Note: the PDK is modified. The flow below ran on ASAP7 with modified .lib files, in which the cells' delays, pin capacitances and power were randomly rescaled. The results are therefore not those of the original ASAP7. The other PDK files (.lef, .gds, wire RC) are unchanged.

<file path="config.mk">
export PLATFORM = asap7
export DESIGN_NAME = instr_fetch_unit
export DESIGN_NICKNAME = d
export VERILOG_FILES = /design/src/rtl/instr_fetch_unit.sv
export SDC_FILE = /design/constraint.sdc
export NUM_CORES = 1
export LEC_CHECK = 0
export ABC_AREA = 1
export BC_NLDM_LIB_FILES = /design/modified/asap7sc7p5t_AO_RVT_FF_nldm_211120.lib /design/modified/asap7sc7p5t_INVBUF_RVT_FF_nldm_220122.lib /design/modified/asap7sc7p5t_OA_RVT_FF_nldm_211120.lib /design/modified/asap7sc7p5t_SIMPLE_RVT_FF_nldm_211120.lib /design/modified/asap7sc7p5t_SEQ_RVT_FF_nldm_220123.lib
export CAP_MARGIN = 10
export CORE_MARGIN = 1.5
export CORE_UTILIZATION = 55
export CORNER = BC
export CTS_BUF_LIST = BUFx2_ASAP7_75t_R
export CTS_CLUSTER_DIAMETER = 8
export DETAILED_ROUTE_END_ITERATION = 7
export DONT_BUFFER_PORTS = 1
export GPL_ROUTABILITY_DRIVEN = 1
export PLACE_DENSITY = 0.73
export RECOVER_POWER = 25
export SYNTH_ARGS = -nofsm -noshare
export SYNTH_HDL_FRONTEND = slang
export SYNTH_SLANG_ARGS = --single-unit
</file>
<file path="constraint.sdc">
# times in ps, capacitances in fF
create_clock -name clk -period 110 [get_ports clk]
set_input_delay 5.5 -clock clk [delete_from_list [all_inputs] [get_ports clk]]
set_output_delay 5.5 -clock clk [all_outputs]
set_load 1 [all_outputs]
</file>
<file path="src/rtl/instr_fetch_unit.sv">
// -----------------------------------------------------------------------------
// instr_fetch_unit
//
// Holds the program counter, the instruction register (IR) and the operand
// word (imm) of the 16-bit CPU. It sits between the instruction ROM and the
// control-signal FSM. The IR is split into the fields the FSM and the
// operand loaders use.
//
// Strobe semantics: the control FSM drives single-cycle level strobes. There
// is no valid/ready handshake. A strobe acts on the rising clock edge that
// ends the cycle in which it is high, and only while en=1. A capture needs
// both ins_load and pc_load. ins_load alone is the FSM's default branch and
// does nothing.
//
// Ports:
//   clk            system clock, rising edge
//   rst            synchronous active-high reset (overrides en)
//   en             fetch enable; 0 freezes all state
//   ins_load       capture request
//   pc_load        capture qualifier (capture = ins_load & pc_load)
//   pc_inc         advance pc by one (modulo 2^ADDR_W)
//   rom_addr       ROM address, combinationally equal to pc
//   rom_data       ROM word at rom_addr
//   pc             current program counter
//   opcode         IR[15:12]
//   op1_addr       IR[11:9]
//   op2_addr       IR[8:6]
//   imm            second word of a two-word instruction
//   imm_valid      imm belongs to the instruction currently in IR
//   byte2_pending  the next capture loads imm instead of IR
//   illegal        IR opcode is 1110 or 1111
//   pc_wrap        one-cycle pulse after pc wraps from all-ones to zero
// -----------------------------------------------------------------------------
module instr_fetch_unit #(
  parameter int ADDR_W   = 8,
  parameter int DATA_W   = 16,  // the field map below assumes 16
  parameter int RESET_PC = 0
) (
  input  logic              clk,
  input  logic              rst,
  input  logic              en,
  input  logic              ins_load,
  input  logic              pc_load,
  input  logic              pc_inc,
  output logic [ADDR_W-1:0] rom_addr,
  input  logic [DATA_W-1:0] rom_data,
  output logic [ADDR_W-1:0] pc,
  output logic [3:0]        opcode,
  output logic [2:0]        op1_addr,
  output logic [2:0]        op2_addr,
  output logic [DATA_W-1:0] imm,
  output logic              imm_valid,
  output logic              byte2_pending,
  output logic              illegal,
  output logic              pc_wrap
);

  localparam logic [3:0] OP_MVI = 4'b1100;
  localparam logic [3:0] OP_LDA = 4'b1101;

  logic [DATA_W-1:0] ir;
  logic              do_capture;
  logic              do_inc;
  logic              two_word_op;
  logic              set_pending;

  // Qualified strobes. en gates everything, so the FSM's disabled pattern
  // (pc_inc=1, pc_load=1) cannot move the PC.
  assign do_capture = en & ins_load & pc_load;
  assign do_inc     = en & pc_inc;

  assign two_word_op = (ir[15:12] == OP_MVI) || (ir[15:12] == OP_LDA);

  // These inputs are register values, so they still show the pre-capture
  // IR/imm_valid when a capture and an increment share a cycle.
  // imm_valid=1 stops a second increment after the operand fetch from
  // re-arming the pending flag.
  assign set_pending = do_inc & ~byte2_pending & ~imm_valid & two_word_op;

  always_ff @(posedge clk) begin
    if (rst) begin
      pc            <= ADDR_W'(RESET_PC);
      ir            <= '0;
      imm           <= '0;
      imm_valid     <= 1'b0;
      byte2_pending <= 1'b0;
      pc_wrap       <= 1'b0;
    end else begin
      pc_wrap <= 1'b0;

      if (do_capture) begin
        if (byte2_pending) begin
          imm           <= rom_data;
          imm_valid     <= 1'b1;
          byte2_pending <= 1'b0;
        end else begin
          ir        <= rom_data;
          imm_valid <= 1'b0;
        end
      end

      // When set_pending is true, byte2_pending is 0. A capture in the
      // same cycle therefore only loads IR and never clears the flag, so
      // the two assignments to byte2_pending cannot conflict.
      if (set_pending) begin
        byte2_pending <= 1'b1;
      end

      if (do_inc) begin
        pc      <= pc + 1'b1;
        pc_wrap <= (pc == {ADDR_W{1'b1}});
      end
    end
  end

  // The capture uses the pre-increment pc because rom_addr is the register
  // value itself.
  assign rom_addr = pc;

  // Field decode straight from IR, with no added latency.
  assign opcode   = ir[15:12];
  assign op1_addr = ir[11:9];
  assign op2_addr = ir[8:6];
  assign illegal  = (ir[15:13] == 3'b111);

endmodule

</file>
<file path="asap7_excerpts/config.mk">
# From asap7/config.mk (excerpt)
# A value set with ?= is a default, which the design's own settings replace.
export DONT_USE_CELLS          = *x1p*_ASAP7* *xp*_ASAP7*
export DONT_USE_CELLS          += SDF* ICG*
export IO_PLACER_H             ?= M4
export IO_PLACER_V             ?= M5
export MIN_ROUTING_LAYER       ?= M2
export MIN_CLK_ROUTING_LAYER   ?= M4
export MAX_ROUTING_LAYER       ?= M7
</file>
<file path="asap7_excerpts/tech.lef">
# From asap7/lef/asap7_tech_1x_201209.lef (excerpt)
LAYER M1
  TYPE ROUTING ;
  DIRECTION VERTICAL ;
  PITCH 0.036 ;
  WIDTH 0.018 ;
END M1
LAYER M2
  TYPE ROUTING ;
  DIRECTION HORIZONTAL ;
  WIDTH 0.018 ;
  PITCH 0.045 0.036 ;
END M2
LAYER M3
  TYPE ROUTING ;
  DIRECTION VERTICAL ;
  PITCH 0.036 ;
  WIDTH 0.018 ;
END M3
LAYER M4
  TYPE ROUTING ;
  DIRECTION HORIZONTAL ;
  PITCH 0.048 ;
  WIDTH 0.024 ;
END M4
LAYER M5
  TYPE ROUTING ;
  DIRECTION VERTICAL ;
  PITCH 0.048 ;
  WIDTH 0.024 ;
END M5
LAYER M6
  TYPE ROUTING ;
  DIRECTION HORIZONTAL ;
  PITCH 0.064 ;
  WIDTH 0.032 ;
END M6
LAYER M7
  TYPE ROUTING ;
  DIRECTION VERTICAL ;
  PITCH 0.064 ;
  WIDTH 0.032 ;
  TYPE ROUTING ;
  DIRECTION VERTICAL ;
END M7
# From asap7/lef/asap7sc7p5t_28_R_1x_220121a.lef (excerpt)
SITE asap7sc7p5t
  CLASS CORE ;
  SIZE 0.054 BY 0.270 ;
END asap7sc7p5t
</file>
<file path="asap7_excerpts/setRC.tcl">
# From asap7/setRC.tcl (excerpt)
# Resistance in kohm and capacitance in fF, per um of wire. Final timing uses extracted values instead.
set_layer_rc -layer M2 -resistance 4.62311E-02 -capacitance 1.84542E-01
set_layer_rc -layer M3 -resistance 3.63251E-02 -capacitance 1.53955E-01
set_layer_rc -layer M4 -resistance 2.03083E-02 -capacitance 1.89434E-01
set_layer_rc -layer M5 -resistance 1.93005E-02 -capacitance 1.71593E-01
set_layer_rc -layer M6 -resistance 1.18619E-02 -capacitance 1.76146E-01
set_layer_rc -layer M7 -resistance 1.25311E-02 -capacitance 1.47030E-01
set_wire_rc -signal -resistance 3.23151E-02 -capacitance 1.73323E-01
set_wire_rc -clock -resistance 5.13971E-02 -capacitance 1.44549E-01
</file>
<file path="asap7_excerpts/modified/cells.lib">
/* modified .lib (not the original values) */
/* An excerpt, not the whole library; the values are the modified ones that the flow read. It holds,
   for a selection of cell families, the type with the most total area after synthesis (run 1). Some
   cells of the worst setup path after synthesis (run 1) are included. Some of that path's arcs have
   their delay table, with only the index points near the path's slews and loads. The other tables
   are samples, cut to their first index points. Units and nominal conditions, the same in each
   file, are given once. Other cells, attributes and tables are omitted. */
/* /design/modified/asap7sc7p5t_AO_RVT_FF_nldm_211120.lib (modified) */
library (asap7sc7p5t_AO_RVT_FF_nldm_211120) {
  delay_model : table_lookup;
  capacitive_load_unit (1,ff);
  leakage_power_unit : "1pW";
  time_unit : "1ps";
  voltage_unit : "1V";
  input_threshold_pct_fall : 50;
  input_threshold_pct_rise : 50;
  nom_voltage : 0.77;
  output_threshold_pct_fall : 50;
  output_threshold_pct_rise : 50;
  slew_lower_threshold_pct_fall : 10;
  slew_lower_threshold_pct_rise : 10;
  slew_upper_threshold_pct_fall : 90;
  slew_upper_threshold_pct_rise : 90;
  lu_table_template (delay_template_7x7_x1) {
    variable_1 : input_net_transition;
    variable_2 : total_output_net_capacitance;
  }
  power_lut_template (power_template_7x7_x1) {
    variable_1 : input_transition_time;
    variable_2 : total_output_net_capacitance;
  }
  cell (AO21x1_ASAP7_75t_R) {
    area : 0.08748;
    leakage_power () {
      value : 113.181;
    }
    pin (Y) {
      direction : output;
      function : "(A1 * A2) + (B)";
      timing () {
        related_pin : "A1";
        timing_sense : positive_unate;
        timing_type : combinational;
        cell_rise (delay_template_7x7_x1) {
          index_1 ("5, 10");
          index_2 ("0.72, 1.44, 2.88");
          values ( \
            "7.26024, 8.5996, 10.9986", \
            "7.7772, 9.11875, 11.5146" \
          );
        }
      }
      internal_power () {
        related_pin : "B";
        when : "(!A1 * !A2)";
        rise_power (power_template_7x7_x1) {
          index_1 ("5, 10");
          index_2 ("0.72, 1.44, 2.88");
          values ( \
            "0.0896854, 0.0939046, 0.0975636", \
            "0.085379, 0.0888509, 0.0926381" \
          );
        }
      }
    }
    pin (A1) {
      direction : input;
      capacitance : 0.638608;
    }
    pin (A2) {
      direction : input;
      capacitance : 0.653198;
    }
    pin (B) {
      direction : input;
      capacitance : 0.653497;
    }
  }
}
/* /design/modified/asap7sc7p5t_INVBUF_RVT_FF_nldm_220122.lib (modified) */
library (asap7sc7p5t_INVBUF_RVT_FF_nldm_211120) {
  lu_table_template (delay_template_7x7_x1) {
    variable_1 : input_net_transition;
    variable_2 : total_output_net_capacitance;
  }
  cell (BUFx2_ASAP7_75t_R) {
    area : 0.0729;
    leakage_power () {
      value : 128.728;
    }
    pin (Y) {
      direction : output;
      function : "A";
    }
    pin (A) {
      direction : input;
      capacitance : 0.790548;
    }
  }
  cell (BUFx6f_ASAP7_75t_R) {
    area : 0.1458;
    pin (Y) {
      direction : output;
      function : "A";
      timing () {
        related_pin : "A";
        timing_sense : positive_unate;
        timing_type : combinational;
        cell_rise (delay_template_7x7_x1) {
          index_1 ("10, 20, 40");
          index_2 ("2.88, 5.76, 11.52, 23.04");
          values ( \
            "8.03578, 9.10054, 10.9351, 14.3327", \
            "9.63295, 10.7101, 12.5526, 15.9708", \
            "11.8211, 12.9284, 14.817, 18.234" \
          );
        }
      }
    }
    pin (A) {
      direction : input;
      capacitance : 1.82643;
    }
  }
  cell (INVx1_ASAP7_75t_R) {
    area : 0.04374;
    leakage_power () {
      value : 25.4406;
    }
    pin (Y) {
      direction : output;
      function : "!A";
    }
    pin (A) {
      direction : input;
      capacitance : 0.724739;
    }
  }
  cell (INVx2_ASAP7_75t_R) {
    area : 0.05832;
    pin (Y) {
      direction : output;
      function : "!A";
      timing () {
        related_pin : "A";
        timing_sense : negative_unate;
        timing_type : combinational;
        cell_fall (delay_template_7x7_x1) {
          index_1 ("10, 20, 40");
          index_2 ("5.76, 11.52");
          values ( \
            "6.47083, 10.3786", \
            "8.20758, 12.186", \
            "10.6583, 15.651" \
          );
        }
      }
    }
    pin (A) {
      direction : input;
      capacitance : 1.39968;
    }
  }
}
/* /design/modified/asap7sc7p5t_OA_RVT_FF_nldm_211120.lib (modified) */
library (asap7sc7p5t_OA_RVT_FF_nldm_211120) {
  lu_table_template (delay_template_7x7_x1) {
    variable_1 : input_net_transition;
    variable_2 : total_output_net_capacitance;
  }
  power_lut_template (power_template_7x7_x1) {
    variable_1 : input_transition_time;
    variable_2 : total_output_net_capacitance;
  }
  cell (OA211x2_ASAP7_75t_R) {
    area : 0.11664;
    leakage_power () {
      value : 114.265;
    }
    pin (Y) {
      direction : output;
      function : "(A1 * B * C) + (A2 * B * C)";
      timing () {
        related_pin : "A1";
        timing_sense : positive_unate;
        timing_type : combinational;
        cell_rise (delay_template_7x7_x1) {
          index_1 ("5, 10");
          index_2 ("1.44, 2.88, 5.76");
          values ( \
            "11.6154, 13.3461, 16.2046", \
            "12.4672, 14.1405, 17.0127" \
          );
        }
      }
      internal_power () {
        related_pin : "C";
        when : "(!A1 * A2 * B)";
        rise_power (power_template_7x7_x1) {
          index_1 ("5, 10");
          index_2 ("1.44, 2.88, 5.76");
          values ( \
            "0.195916, 0.201037, 0.20892", \
            "0.194099, 0.199047, 0.206998" \
          );
        }
      }
    }
    pin (A1) {
      direction : input;
      capacitance : 0.633164;
    }
    pin (A2) {
      direction : input;
      capacitance : 0.66739;
    }
    pin (B) {
      direction : input;
      capacitance : 0.51131;
    }
    pin (C) {
      direction : input;
      capacitance : 0.523295;
    }
  }
}
/* /design/modified/asap7sc7p5t_SIMPLE_RVT_FF_nldm_211120.lib (modified) */
library (asap7sc7p5t_SIMPLE_RVT_FF_nldm_250407) {
  lu_table_template (delay_template_7x7) {
    variable_1 : input_net_transition;
    variable_2 : total_output_net_capacitance;
  }
  cell (AND3x1_ASAP7_75t_R) {
    area : 0.08748;
    cell_leakage_power : 47.0721;
    leakage_power () {
      value : 47.0721;
    }
    pin (Y) {
      direction : output;
      function : "(A * B * C)";
      timing () {
        related_pin : "C";
        timing_sense : positive_unate;
        timing_type : combinational;
        cell_rise (delay_template_7x7) {
          index_1 ("5, 10, 20");
          index_2 ("0.72, 1.44");
          values ( \
            "10.966, 12.6332", \
            "11.3946, 13.0588", \
            "12.1617, 13.8314" \
          );
        }
      }
    }
    pin (A) {
      direction : input;
      capacitance : 0.888518;
    }
    pin (B) {
      direction : input;
      capacitance : 0.832928;
    }
    pin (C) {
      direction : input;
      capacitance : 0.877767;
    }
  }
  cell (NAND2x1_ASAP7_75t_R) {
    area : 0.08748;
    cell_leakage_power : 70.1019;
    leakage_power () {
      value : 70.1019;
    }
    pin (Y) {
      direction : output;
      function : "(!A) + (!B)";
      timing () {
        related_pin : "A";
        timing_sense : negative_unate;
        timing_type : combinational;
        cell_rise (delay_template_7x7) {
          index_1 ("10, 20");
          index_2 ("5.76, 11.52");
          values ( \
            "15.6405, 25.9795", \
            "17.9873, 28.3544" \
          );
        }
      }
    }
    pin (A) {
      direction : input;
      capacitance : 1.38109;
    }
    pin (B) {
      direction : input;
      capacitance : 1.3831;
    }
  }
  cell (NOR2x1_ASAP7_75t_R) {
    area : 0.08748;
    cell_leakage_power : 60.0935;
    leakage_power () {
      value : 60.0935;
    }
    pin (Y) {
      direction : output;
      function : "(!A * !B)";
      timing () {
        related_pin : "A";
        timing_sense : negative_unate;
        timing_type : combinational;
        cell_rise (delay_template_7x7) {
          index_1 ("5, 10");
          index_2 ("0.72, 1.44");
          values ( \
            "6.93307, 8.86336", \
            "8.1784, 10.1703" \
          );
        }
      }
    }
    pin (A) {
      direction : input;
      capacitance : 1.12212;
    }
    pin (B) {
      direction : input;
      capacitance : 1.13732;
    }
  }
}
/* /design/modified/asap7sc7p5t_SEQ_RVT_FF_nldm_220123.lib (modified) */
library (asap7sc7p5t_SEQ_RVT_FF_nldm_220123) {
  lu_table_template (delay_template_7x7) {
    variable_1 : input_net_transition;
    variable_2 : total_output_net_capacitance;
  }
  power_lut_template (passive_power_template_7x1) {
    variable_1 : input_transition_time;
  }
  cell (DFFHQNx1_ASAP7_75t_R) {
    area : 0.2916;
    leakage_power () {
      value : 221.526;
    }
    pin (QN) {
      direction : output;
      function : "IQN";
      timing () {
        related_pin : "CLK";
        timing_sense : non_unate;
        timing_type : rising_edge;
        cell_rise (delay_template_7x7) {
          index_1 ("5, 10, 20");
          index_2 ("2.88, 5.76");
          values ( \
            "28.0717, 34.0887", \
            "29.0877, 35.1181", \
            "30.8027, 36.8206" \
          );
        }
      }
    }
    pin (CLK) {
      direction : input;
      capacitance : 0.772575;
      internal_power () {
        when : "(!D * !QN)";
        fall_power (passive_power_template_7x1) {
          index_1 ("5, 10, 20");
          values ( \
            "0.540154, 0.535794, 0.531913" \
          );
        }
      }
    }
    pin (D) {
      direction : input;
      capacitance : 0.919598;
    }
    ff (IQN,IQNN) {
      clocked_on : "CLK";
      next_state : "!D";
    }
  }
}
</file>
Results with the modified .lib:
### Yosys cells after proc, flatten, opt, wreduce, memory -nomap -nowiden

Cells that the tools add are included.

| cells by class | value |
|---|---|
| add/sub/neg operators | 1 |
| equality and inequality tests | 4 |
| muxes and demuxes | 3 |
| bitwise logic cells | 9 |
| reduce and logical (&&, ||, !) cells | 5 |

Operators by type and width:

| cell | count |
|---|---|
| $add 8x1->8 const B | 1 |
| $eq 4x4->1 const B | 2 |
| $eq 8x8->1 const B | 1 |
| $and 1x1->1 | 6 |
| $reduce_and 2->1 | 2 |
| $eq 3x3->1 const B | 1 |
| $mux 1 | 3 |
| $not 1->1 | 3 |
| $reduce_bool 2->1 | 1 |
| $reduce_or 2->1 | 1 |
| $logic_or 1x1->1 | 1 |

| storage, ports and cells | value |
|---|---|
| bits in registers | 43 |
| output and inout bits | 46 |

### Longest topological paths before layout

Gate-level depths: netlist (run 1).

| logic depth | value |
|---|---|
| depth after elaboration | 5 |
| depth in mapped cells | 5 |
| depth with buffers taken out | 5 |

### Worst setup path before layout (run 1)

Ideal clock, no wire load.

| timing path | value |
|---|---|
| kind | register to register |
| from | reg byte2_pending |
| to | reg byte2_pending |
| arrival time | 82.8 ps |
| path slack | 17.3 ps |
| stages on the path, launching flop included | 5 |
| path buffers | 1 |
| path through | DFFHQNx1 INVx2 NAND2x1 BUFx6f AND3x1 |

| between the ends | value |
|---|---|
| longest elaborated chain between the ends | 5 |
| elaborated cells between the ends (all ways) | 6 |
| those cells by class | mux (1); bitwise (4); reduce/logical (1) |

RTL lines:

| element | line | text |
|---|---|---|
| start, declared | 53 | `output logic byte2_pending,` |
| start signal, assigned | 86 | `byte2_pending <= 1'b0;` |
| start signal, assigned | 95 | `byte2_pending <= 1'b0;` |
| start signal, assigned | 106 | `byte2_pending <= 1'b1;` |
| $not 1->1 * | 78 | `assign set_pending = do_inc & ~byte2_pending & ~imm_valid & two_word_op;` |
| $and 1x1->1 * (3 in a row) | 78 |  |
| $mux 1 / $reduce_bool 2->1 (equally long branches) | - |  |

Every way passes the cells marked *; elsewhere a longest branch is shown, timed or not.
A chain may end at the register's enable or synchronous reset.

### Final worst setup path (run 1)

| timing path | value |
|---|---|
| from | reg byte2_pending |
| to | reg imm[6] |

| between the ends | value |
|---|---|
| longest elaborated chain between the ends | 1 |

RTL lines:

| element | line | text |
|---|---|---|
| $reduce_and 2->1 (no source line) | - |  |
| end signal, assigned | 93 | `imm <= rom_data;` |
| end, declared | 51 | `output logic [DATA_W-1:0] imm,` |

Every way passes these cells.

### Cells and area after synthesis (run 1), for the excerpt's cell types

Instances and area:

| library cell | count | area (µm²) |
|---|---|---|
| DFFHQNx1 | 37 | 10.789 |
| OA211x2 | 29 | 3.383 |
| AO21x1 | 28 | 2.449 |
| INVx1 | 39 | 1.706 |
| BUFx2 | 12 | 0.875 |
| BUFx6f | 5 | 0.729 |
| AND3x1 | 8 | 0.700 |
| NOR2x1 | 6 | 0.525 |
| NAND2x1 | 4 | 0.350 |
| INVx2 | 1 | 0.058 |
| other types (11) | 16 | 1.895 |
| all cells | 185 | 23.459 |

### Cell delays on the worst setup path before layout (run 1)

Ideal clock, no wire load.

| start of the path | value |
|---|---|
| kind | register to register |
| clock arrival at the launching flip-flop | 0.0 ps |

Arcs:

| library cell | pins | edge in and out | input slew (ps) | fanout | load (fF) | arc delay (ps) | arrival at the output (ps) |
|---|---|---|---|---|---|---|---|
| DFFHQNx1 | CLK to QN | rise to rise | 0.0 | 3 | 4.88 | 31.2 | 31.2 |
| INVx2 | A to Y | rise to fall | 24.5 | 10 | 7.51 | 10.0 | 41.2 |
| NAND2x1 | A to Y | fall to rise | 13.3 | 8 | 6.50 | 17.7 | 59.0 |
| BUFx6f | A to Y | rise to rise | 29.9 | 10 | 6.88 | 12.2 | 71.2 |
| AND3x1 | C to Y | rise to rise | 6.9 | 1 | 0.92 | 11.6 | 82.8 |

| at the end point | value |
|---|---|
| arrival time | 82.8 ps |
| data required time | 100.1 ps |
| path slack | 17.3 ps |

Results with the modified .lib:
==> impl_metrics.py, run 1 <==
metrics = {
    "outcome": {
        "status": "finished, final reports clean",
    },
    "sta": {
        "worstMarginPinSlew_ps": 83.76,
        "hold_viol": 0,
        "min_period_ps": 98.33,
        "setup_violations": 0,
        "rsz0062_at_grt": "no",
        "finalMaxSlewViolations": 0,
        "final.period_utilization_pct": 89.39,
        "skew_ps": 2.415,
        "tns_ps": 0,
        "fmax_mhz": 10170,
        "slew-limit-headroom_pct": 73.82,
    },
    "cts": {
        "insertion_delay_ps": 26,
        "cts_sinks": 37,
        "cts_tree": "done",
        "cts_setup_buffers": 0,
        "cts_root_buffer": "BUFx2",
        "path_clk_slew_ps": 20,
        "cts_buffer_depth": 2,
        "cts_made_buffers": 5,
        "h-tree-depth": 2,
    },
    "logic_synthesis": {
        "ys_types": 21,
        "syn_area_per_cell_um2": 0.1268,
        "synth_cells": 185,
        "synth_comb_area_leader": "compound AO/OA/AOI/OAI gates",
        "synthAdderAreaFrac_pct": 0,
        "yosys_register_bits": 37,
        "synth_ff_type": "DFFHQNx1",
        "synth_compound_area_share_pct": 28.46,
        "syn-cell-area_um2": 23.46,
        "yosysWarningCount": 1,
        "synth_xor_xnor_area_share_pct": 0,
        "synth_nets": 207,
        "synth_seq_area_share_pct": 45.99,
        "synthSimpleGateAreaFrac_pct": 10.69,
        "async_reset_ff_share_pct": 0,
    },
    "grt": {
        "grt_use_total_pct": 7.334,
        "grt_first_pass_wirelength_um": 839,
        "grt-ovfl-total": 0,
        "grt_start_max_net_pins": 33,
        "grt_pass1_vias": 1819,
    },
    "floorplanning": {
        "dieArea_um2": 90.82,
        "io_pins": 68,
        "core-area_um2": 40.24,
        "initial_utilization_pct": 58.30,
        "dieHeight_um": 9.530,
        "die_w_um": 9.530,
        "fp-row-count": 23,
    },
    "detailed_routing": {
        "ant_nets": 0,
        "drc": 0,
        "drt_iter0_markers": 41,
        "route.m4.wl_um": 63,
        "first_pass_iters": 3,
        "m3_length_um": 255,
        "routedLengthm2_um": 175,
        "drt-total-wl_um": 533,
        "vias": 1899,
        "wl_per_cell_um": 1.838,
        "avgViaCountPerCell": 6.548,
    },
    "worst_setup_path": {
        "cp-start-kind": "flop",
        "path_delay_family": "flip-flops",
        "arrival_ps": 120,
        "reg2reg_depth": 4,
        "rr_startpoint": "byte2_pending",
        "critPathBufInv": 2,
        "slowest_stage": "DFFHQNx1",
        "r2r_end": "imm[6]",
        "cp.required_ps": 131,
        "r2r_setup_slack_ps": 12,
        "crit_fanout": 17,
        "critPathKind": "reg2reg",
        "timing.critical_path.slowest_cell_delay_ps": 30,
        "crit_path_cell_trace": "INVx2 > NAND2x1 > OA211x2 > BUFx2",
        "end_kind": "flop",
    },
    "pwr": {
        "clkPwrFrac_pct": 36.4,
        "switching_power_uw": 272.5,
        "p_sw_share_pct": 36.27,
        "ir_drop_v": 0.008482,
        "p_leak_nw": 23.71,
        "power_density_nw_per_um2": 26110,
        "comb_power_share_pct": 12.2,
        "seqPwrFrac_pct": 51.4,
        "power.internal_uw": 478.9,
    },
    "final_layout": {
        "multi_input_area_um2": 9.185,
        "fin_util_pct": 71.52,
        "syn_to_final_growth_pct": 22.69,
        "num_antenna_cells": 0,
        "fillers": 222,
        "drive_above_1_share_pct": 46.72,
        "nets": 266,
        "seq_area_um2": 10.79,
    },
    "worst_hold_path": {
        "hold_depth": 4,
        "hold_end": "pc[0]",
        "worstHoldStart": "pc_inc",
        "min_path_type": "in2reg",
    },
    "placed_design": {
        "place.gp.congestion": 0.5070,
        "post-dp-hpwl_um": 354.3,
        "port_buffers": 0,
    },
    "flow_run": {
        "cap_viol_max_count": 0,
    },
}
-- power by group through the flow --
stage	clock network (mW)	logic [mW]	registers (mW)
after floorplan	0	0.0516	0.401
after global placement	0	0.0495	0.401
after detailed placement	0	0.0504	0.401
after CTS	0.274	0.0911	0.387
after global routing	0.290	0.0962	0.387
final	0.273	0.0918	0.386
-- layout make-up --
class                   instances  share of cell area [%]
flip-flops and latches         37                   37.49
multi-input cells              90                   31.91
repair buffers                 70                   18.09
inverters                      40                   6.130
well taps                      46                   4.661
clock buffers                   6                   1.520
clock inverters                 1                  0.2026
-- kinds of logic (layout without fill, tap and decap cells) --
group | count (synthesis) | in the layout
AOI/OAI and AO/OA | 64 | 64
buffers and inverters | 58 | 117
DFF | 37 | 37
and+or+nand+nor | 26 | 26
-- routing by layer --
metal	share of wire, %	track usage (%)
M4	12	3.923
M7	0	0
M2	33	13.91
M6	0	0
M5	7.1	3.026
M3	48	14.97
-- tightest hold or removal path, cell delays in order --
cell	delay, ps
BUFx2	7
AND3x1	12
NOR2x1	7
OA21x2	7
-- Yosys cell counts (2+ instances only) --
master | instances | share of area [%]
OA211x2 | 29 | 14
AOI21x1 | 3 | 1.5
NOR2x1 | 6 | 2.2
AO21x1 | 28 | 10
OA21x2 | 2 | 0.87
AND3x1 | 8 | 3.0
NAND2x1 | 4 | 1.5
DFFHQNx1 | 37 | 46
BUFx2 | 12 | 3.7
INVx1 | 39 | 7.3
BUFx6f | 5 | 3.1
AND4x1 | 3 | 1.3
-- worst max path at each step --
| stage | startpoint | to | slack, ps | cells after the start |
|---|---|---|---|---|
| 6_report | byte2_pending | imm[6] | 12 | 4 |
| 2_1_floorplan | byte2_pending | byte2_pending | 17 | 4 |
| 4_1_cts | byte2_pending | imm[9] | 14 | 4 |
| 3_5_place_dp | byte2_pending | imm[5] | 20 | 3 |
| 3_3_place_gp | pc[1] | pc[4] | 21 | 5 |
| 5_1_grt | byte2_pending | imm[6] | 8 | 4 |
-- sequential cells by signal, summed over array words and instances, names as in the netlist --
name           count
imm               16
ir                10
pc                 8
byte2_pending      1
imm_valid          1
pc_wrap            1
-- per-stage QoR --
| step | hold slack (ps) | std cells | power (mW) | cell area, um2 | worst slack [ps] |
|---|---|---|---|---|---|
| floorplan | 1.926 | 185 | 0.4524 | 23.46 | 17.31 |
| global placement | 2.693 | 216 | 0.4506 | 23.40 | 21.01 |
| detailed placement | 2.856 | 216 | 0.4516 | 23.40 | 20.24 |
| CTS | 3.508 | 290 | 0.7513 | 28.78 | 14.24 |
| global route | 3.028 | 290 | 0.7725 | 28.78 | 7.616 |
| finish | 3.590 | 290 | 0.7515 | 28.78 | 11.67 |
-- cells in the final DEF, fill, tap and decap left out, types with 3 or more instances in the layout --
cell type  instances
AND3x1             8
AND4x1             3
AO21x1            28
AOI21x1            3
BUFx2             73
DFFHQNx1          37
INVx1             39
NAND2x1            4
NOR2x1             6
OA211x2           29
-- what timing repair did --
item,in CTS,in global routing
hold endpoints to repair,33,0
hold buffers,67,0
gates resized for setup,0,0
No activity file was read; power rests on OpenSTA's default activity.
==> run 2, diff against run 1 <==
--- a/config.mk
+++ b/config.mk
@@ -8,15 +8,14 @@
 export ABC_AREA = 1
 export BC_NLDM_LIB_FILES = /design/modified/asap7sc7p5t_AO_RVT_FF_nldm_211120.lib /design/modified/asap7sc7p5t_INVBUF_RVT_FF_nldm_220122.lib /design/modified/asap7sc7p5t_OA_RVT_FF_nldm_211120.lib /design/modified/asap7sc7p5t_SIMPLE_RVT_FF_nldm_211120.lib /design/modified/asap7sc7p5t_SEQ_RVT_FF_nldm_220123.lib
 export CAP_MARGIN = 10
-export CORE_MARGIN = 1.5
-export CORE_UTILIZATION = 55
+export CORE_MARGIN = 2
+export CORE_UTILIZATION = 40
 export CORNER = BC
 export CTS_BUF_LIST = BUFx2_ASAP7_75t_R
-export CTS_CLUSTER_DIAMETER = 8
+export CTS_CLUSTER_DIAMETER = 5
 export DETAILED_ROUTE_END_ITERATION = 7
 export DONT_BUFFER_PORTS = 1
 export GPL_ROUTABILITY_DRIVEN = 1
-export PLACE_DENSITY = 0.73
 export RECOVER_POWER = 25
 export SYNTH_ARGS = -nofsm -noshare
 export SYNTH_HDL_FRONTEND = slang
Results with the modified .lib:
==> run 2 against run 1 <==
- die area up 50%
- global-route usage decreased by 2.0 points
- clock skew decreased by 0.054 ps
- via count decreased by 2.4%
- critical path type unchanged
- design area rose by 1.9%
- cell count rose by 4.1%
- combinational power increased by 1%
- clock power barely moved
==> impl_metrics.py, run 2 (synthesis gave the netlist of run 1 again) <==
metrics = {
    "outcome": {
        "status": "finished, final reports clean",
    },
    "grt": {
        "grt_pass1_vias": 1800,
        "grt_start_max_net_pins": 33,
        "grt_first_pass_wirelength_um": 927,
        "grt_use_total_pct": 5.342,
        "grt-ovfl-total": 0,
    },
    "worst_setup_path": {
        "timing.critical_path.slowest_cell_delay_ps": 30,
        "reg2reg_depth": 4,
        "arrival_ps": 116,
        "r2r_setup_slack_ps": 15,
        "end_kind": "flop",
        "slowest_stage": "DFFHQNx1",
        "r2r_end": "pc_wrap",
        "cp-start-kind": "flop",
        "path_delay_family": "simple AND/OR/NAND/NOR gates",
        "critPathBufInv": 1,
        "crit_fanout": 4,
        "cp.required_ps": 131,
        "rr_startpoint": "pc[0]",
        "critPathKind": "reg2reg",
        "crit_path_cell_trace": "NOR2x2 > AND4x1 > BUFx2 > AND4x1",
        "cp_common_cell": "AND4x1",
    },
    "cts": {
        "path_clk_slew_ps": 19,
        "h-tree-depth": 2,
        "cts_made_buffers": 5,
        "cts_tree": "done",
        "cts_buffer_depth": 2,
        "cts_sinks": 37,
        "insertion_delay_ps": 26,
        "cts_setup_buffers": 0,
        "cts_root_buffer": "BUFx2",
    },
    "final_layout": {
        "finalNonFillerCells": 302,
        "nets": 270,
        "reg_top3": "imm: 16 flops, ir: 10 flops, pc: 8 flops",
        "regMostFlops": "imm",
        "drive_above_1_share_pct": 47.58,
        "syn_to_final_growth_pct": 25.05,
        "final_common_cell": "BUFx2",
        "num_antenna_cells": 0,
        "largest_register_ffs": 16,
        "layout_common_cells": "75 x BUFx2, 39 x INVx1, 37 x DFFHQNx1, 29 x OA211x2, 28 x AO21x1",
        "fillers": 307,
        "final_cell_area_um2": 29.34,
    },
    "floorplanning": {
        "die_w_um": 11.66,
        "dieHeight_um": 11.66,
        "io_pins": 68,
        "fp-row-count": 27,
        "initial_utilization_pct": 42.57,
        "dieArea_um2": 135.9,
        "core-area_um2": 55.11,
    },
    "worst_hold_path": {
        "worstHoldStart": "en",
        "hold_end": "pc[0]",
        "min_path_type": "in2reg",
        "hold_depth": 4,
    },
    "detailed_routing": {
        "drt_iter0_markers": 37,
        "m3_length_um": 267,
        "route.m4.wl_um": 86,
        "vias": 1853,
        "routedLengthm2_um": 196,
        "first_pass_iters": 3,
        "avgViaCountPerCell": 6.136,
        "drt-total-wl_um": 586,
        "wl_per_cell_um": 1.940,
        "drc": 0,
        "ant_nets": 0,
    },
    "pwr": {
        "comb_power_share_pct": 12.3,
        "power.internal_uw": 479.3,
        "ir_drop_v": 0.006292,
        "clkPwrFrac_pct": 36.5,
        "p_sw_share_pct": 36.50,
        "p_leak_nw": 24.34,
        "seqPwrFrac_pct": 51.2,
        "power_density_nw_per_um2": 25730,
        "switching_power_uw": 275.5,
    },
    "sta": {
        "final.period_utilization_pct": 86.75,
        "rsz0062_at_grt": "no",
        "fmax_mhz": 10480,
        "worstMarginPinSlew_ps": 86.84,
        "min_period_ps": 95.43,
        "skew_ps": 2.361,
        "finalMaxSlewViolations": 0,
        "hold_viol": 0,
        "slew-limit-headroom_pct": 72.86,
        "tns_ps": 0,
        "setup_violations": 0,
        "finalWorstSetupSlack_ps": 14.57,
    },
    "placed_design": {
        "placed_cell_area_um2": 23.81,
        "place_ws_ps": 20.09,
        "dp_cells": 226,
        "place.gp.congestion": 0.5263,
        "port_buffers": 0,
        "post-dp-hpwl_um": 410.7,
    },
    "flow_run": {
        "cap_viol_max_count": 0,
    },
}
-- run 2: cell types whose count changed in the layout (fill, tap and decap cells not counted), sizes merged --
cell	delta
BUF	+4
-- run 2: cell type report --
class                   count  area [um2]  area share (%)
repair buffers             74       5.526           18.84
inverters                  40       1.764           6.014
flip-flops and latches     37       10.79           36.78
clock inverters             1     0.05832          0.1988
clock buffers               6      0.4374           1.491
multi-input cells          90       9.185           31.31
well taps                  54       1.575           5.368
-- run 2: worst max-delay path by stage --
stage                              from  slack, ps  depth (start not counted)             to
final                             pc[0]         15                          4        pc_wrap
after global routing              pc[1]         13                          6          pc[7]
after CTS                         pc[0]         16                          4        pc_wrap
after detailed placement          pc[1]         20                          5          pc[4]
after global placement            pc[1]         21                          5          pc[4]
after floorplan           byte2_pending         17                          4  byte2_pending
-- run 2: what timing repair did --
action                                 in CTS  in global routing
endpoints found under the hold margin      34                  1
hold buffers                               68                  1
gates resized for setup                     0                  0
setup endpoints to repair                   0                  0
-- run 2: metal layers --
metal  part of all wire [%]  GRT usage (%)  up-vias
M5                      6.0          1.869        0
M3                       46          10.30      131
M7                        0              0        -
M6                        0              0        0
M1                        -              -      730
M4                       15          3.904       48
M2                       33          10.13      944
-- run 2: power groups by stage --
stage / clock network, mW / logic, mW / registers [mW]
4_1_cts: 0.277 / 0.0919 / 0.386
3_5_place_dp: 0 / 0.0512 / 0.401
3_3_place_gp: 0 / 0.0503 / 0.401
5_1_grt: 0.293 / 0.0979 / 0.387
2_1_floorplan: 0 / 0.0516 / 0.401
6_report: 0.276 / 0.0928 / 0.386
-- run 2: worst register-to-register path: stages (launching register included) --
cell and delay [ps]:
DFFHQNx1 30, NOR2x2 14, AND4x1 22, BUFx2 11
AND4x1 13
-- run 2: stage by stage --
stage,hold slack [ps],power (mW),utilization (%)
2_1_floorplan,1.926,0.4524,-
3_3_place_gp,2.915,0.4514,43.20
3_5_place_dp,3.126,0.4524,43.20
4_1_cts,0.1183,0.7555,53.10
5_1_grt,2.310,0.7779,53.23
6_report,3.461,0.7548,53.23
==> run 3, diff against run 2 <==
--- a/config.mk
+++ b/config.mk
@@ -9,13 +9,14 @@
 export BC_NLDM_LIB_FILES = /design/modified/asap7sc7p5t_AO_RVT_FF_nldm_211120.lib /design/modified/asap7sc7p5t_INVBUF_RVT_FF_nldm_220122.lib /design/modified/asap7sc7p5t_OA_RVT_FF_nldm_211120.lib /design/modified/asap7sc7p5t_SIMPLE_RVT_FF_nldm_211120.lib /design/modified/asap7sc7p5t_SEQ_RVT_FF_nldm_220123.lib
 export CAP_MARGIN = 10
 export CORE_MARGIN = 2
-export CORE_UTILIZATION = 40
+export CORE_UTILIZATION = 60
 export CORNER = BC
 export CTS_BUF_LIST = BUFx2_ASAP7_75t_R
 export CTS_CLUSTER_DIAMETER = 5
 export DETAILED_ROUTE_END_ITERATION = 7
 export DONT_BUFFER_PORTS = 1
 export GPL_ROUTABILITY_DRIVEN = 1
+export PLACE_DENSITY = 0.78
 export RECOVER_POWER = 25
 export SYNTH_ARGS = -nofsm -noshare
 export SYNTH_HDL_FRONTEND = slang
Results with the modified .lib:
==> run 3 against run 2 <==
- design area is 0.65% lower
- via count up 4.4%
- clock-buffer cell count shrank 1
- non-clock buffer count increased by 3
- clock power decreased by 3%
- sequential share of layout area increased by 0.24 points
- die area is 23% lower
- cell count decreased by 2.6%
- critical path depth is the same
- combinational power rose by 1%
- highest routed layer unchanged
==> impl_metrics.py, run 3 (synthesis gave the netlist of run 1 again) <==
metrics = {
    "worst_setup_path": {
        "critPathKind": "reg2reg",
        "end_kind": "flop",
        "crit_fanout": 4,
        "slowest_stage": "DFFHQNx1",
        "cp.required_ps": 132,
        "arrival_ps": 119,
        "cp_common_cell": "AND4x1",
        "timing.critical_path.slowest_cell_delay_ps": 31,
        "cp-start-kind": "flop",
        "crit_path_cell_trace": "NOR2x2 > AND4x1 > BUFx2 > AND4x1",
    },
    "floorplanning": {
        "dieArea_um2": 105.1,
        "initial_utilization_pct": 64.15,
        "die_w_um": 10.25,
        "dieHeight_um": 10.25,
        "io_pins": 68,
        "core-area_um2": 36.57,
        "fp-row-count": 22,
    },
    "cts": {
        "path_clk_slew_ps": 21,
        "cts_buffer_depth": 2,
        "cts_tree": "done",
        "insertion_delay_ps": 26,
        "cts_sinks": 37,
        "cts_setup_buffers": 0,
        "h-tree-depth": 2,
        "cts_root_buffer": "BUFx2",
        "cts_made_buffers": 5,
    },
    "placed_design": {
        "dp_cells": 216,
        "post-dp-hpwl_um": 389.3,
        "place.gp.congestion": 0.5410,
        "placed_cell_area_um2": 23.46,
        "port_buffers": 0,
    },
    "detailed_routing": {
        "drt-total-wl_um": 582,
        "route.m4.wl_um": 90,
        "drc": 0,
        "routedLengthm2_um": 165,
        "avgViaCountPerCell": 6.578,
        "drt_iter0_markers": 25,
        "wl_per_cell_um": 1.980,
        "m3_length_um": 286,
        "first_pass_iters": 4,
        "ant_nets": 0,
        "vias": 1934,
    },
    "final_layout": {
        "fillers": 149,
        "final_common_cell": "BUFx2",
        "final_cell_area_um2": 29.15,
        "finalNonFillerCells": 294,
        "drive_above_1_share_pct": 48.00,
        "reg_top3": "imm: 16 flops, ir: 10 flops, pc: 8 flops",
        "syn_to_final_growth_pct": 24.24,
        "nets": 273,
        "num_antenna_cells": 0,
        "layout_common_cells": "77 x BUFx2, 39 x INVx1, 37 x DFFHQNx1, 29 x OA211x2, 28 x AO21x1",
        "regMostFlops": "imm",
        "largest_register_ffs": 16,
        "fin_util_pct": 79.70,
    },
    "grt": {
        "grt_use_total_pct": 7.144,
        "grt_start_max_net_pins": 33,
        "grt_pass1_vias": 1820,
        "grt-ovfl-total": 0,
        "grt_first_pass_wirelength_um": 932,
    },
    "sta": {
        "min_period_ps": 96.11,
        "finalMaxSlewViolations": 0,
        "tns_ps": 0,
        "fmax_mhz": 10410,
        "worstMarginPinSlew_ps": 90.53,
        "skew_ps": 2.502,
        "final.period_utilization_pct": 87.37,
        "slew-limit-headroom_pct": 71.71,
        "rsz0062_at_grt": "no",
        "hold_viol": 0,
        "setup_violations": 0,
        "hold_ws_ps": 4.403,
    },
    "flow_run": {
        "cap_viol_max_count": 0,
    },
    "pwr": {
        "power_density_nw_per_um2": 25660,
        "p_leak_nw": 24.42,
        "comb_power_share_pct": 12.5,
        "p_sw_share_pct": 36.85,
        "ir_drop_v": 0.008677,
        "power.internal_uw": 472.3,
        "switching_power_uw": 275.6,
        "clkPwrFrac_pct": 35.8,
        "seqPwrFrac_pct": 51.7,
    },
    "outcome": {
        "status": "finished, final reports clean",
    },
    "worst_hold_path": {
        "min_path_type": "in2reg",
    },
}
## run 3: cell types whose count changed in the layout (fill, tap and decap cells not counted)
cell    change
INVx3       +1
INVx2       -1
BUFx6f      -1
BUFx3       +1
BUFx2       +2
## run 3: path summary, 6_finish.rpt
kind,start,to,slack [ps],cells after the start
setup / recovery,pc[0],pc_wrap,14,4
hold / removal,rom_data[14],imm[14],4,4
setup reg to reg,pc[0],pc_wrap,14,4
hold reg to reg,pc[4],pc[4],33,2
## run 3: power groups by stage
| stage | Combinational, mW | Clock [mW] | Sequential (mW) |
|---|---|---|---|
| finish | 0.0938 | 0.268 | 0.386 |
| global placement | 0.0493 | 0 | 0.401 |
| global route | 0.0996 | 0.282 | 0.387 |
| floorplan | 0.0516 | 0 | 0.401 |
| CTS | 0.0928 | 0.267 | 0.387 |
| detailed placement | 0.0503 | 0 | 0.401 |
## run 3: area by class of cell
cell class	instances	area [um2]	area share (%)
clock buffers	5	0.3645	1.251
clock inverters	1	0.07290	0.2501
inverters	40	1.764	6.053
multi-input cells	90	9.185	31.52
flip-flops and latches	37	10.79	37.02
well taps	44	1.283	4.402
repair buffers	77	5.686	19.51
## run 3: stage by stage
stage	total power, mW	setup WS [ps]
after detailed placement	0.4515	19.74
final	0.7479	13.89
after global routing	0.7679	11.34
after floorplan	0.4524	17.31
after CTS	0.7466	15.48
after global placement	0.4503	21.73
## run 3: what timing repair did
| action | 4_1_cts | 5_1_grt |
|---|---|---|
| hold buffers | 72 | 0 |
| gates resized for setup | 0 | 0 |
| endpoints found under the hold margin | 35 | 0 |
## run 3: layer usage
layer	global-route usage (%)	up-vias	part of all wire, %
M4	3.870	53	15
M3	14.54	161	49
M7	0	-	0
M5	2.967	0	6.9
M1	-	735	-
M2	13.47	985	28
M6	0	0	0
## run 3: critical path: cells and delay by family (launching register included)
| kind | cells | cell delay [ps] |
|---|---|---|
| AND/OR/NAND/NOR | 3 | 49 |
| flip-flops | 1 | 31 |
| buffers and inverters | 1 | 11 |
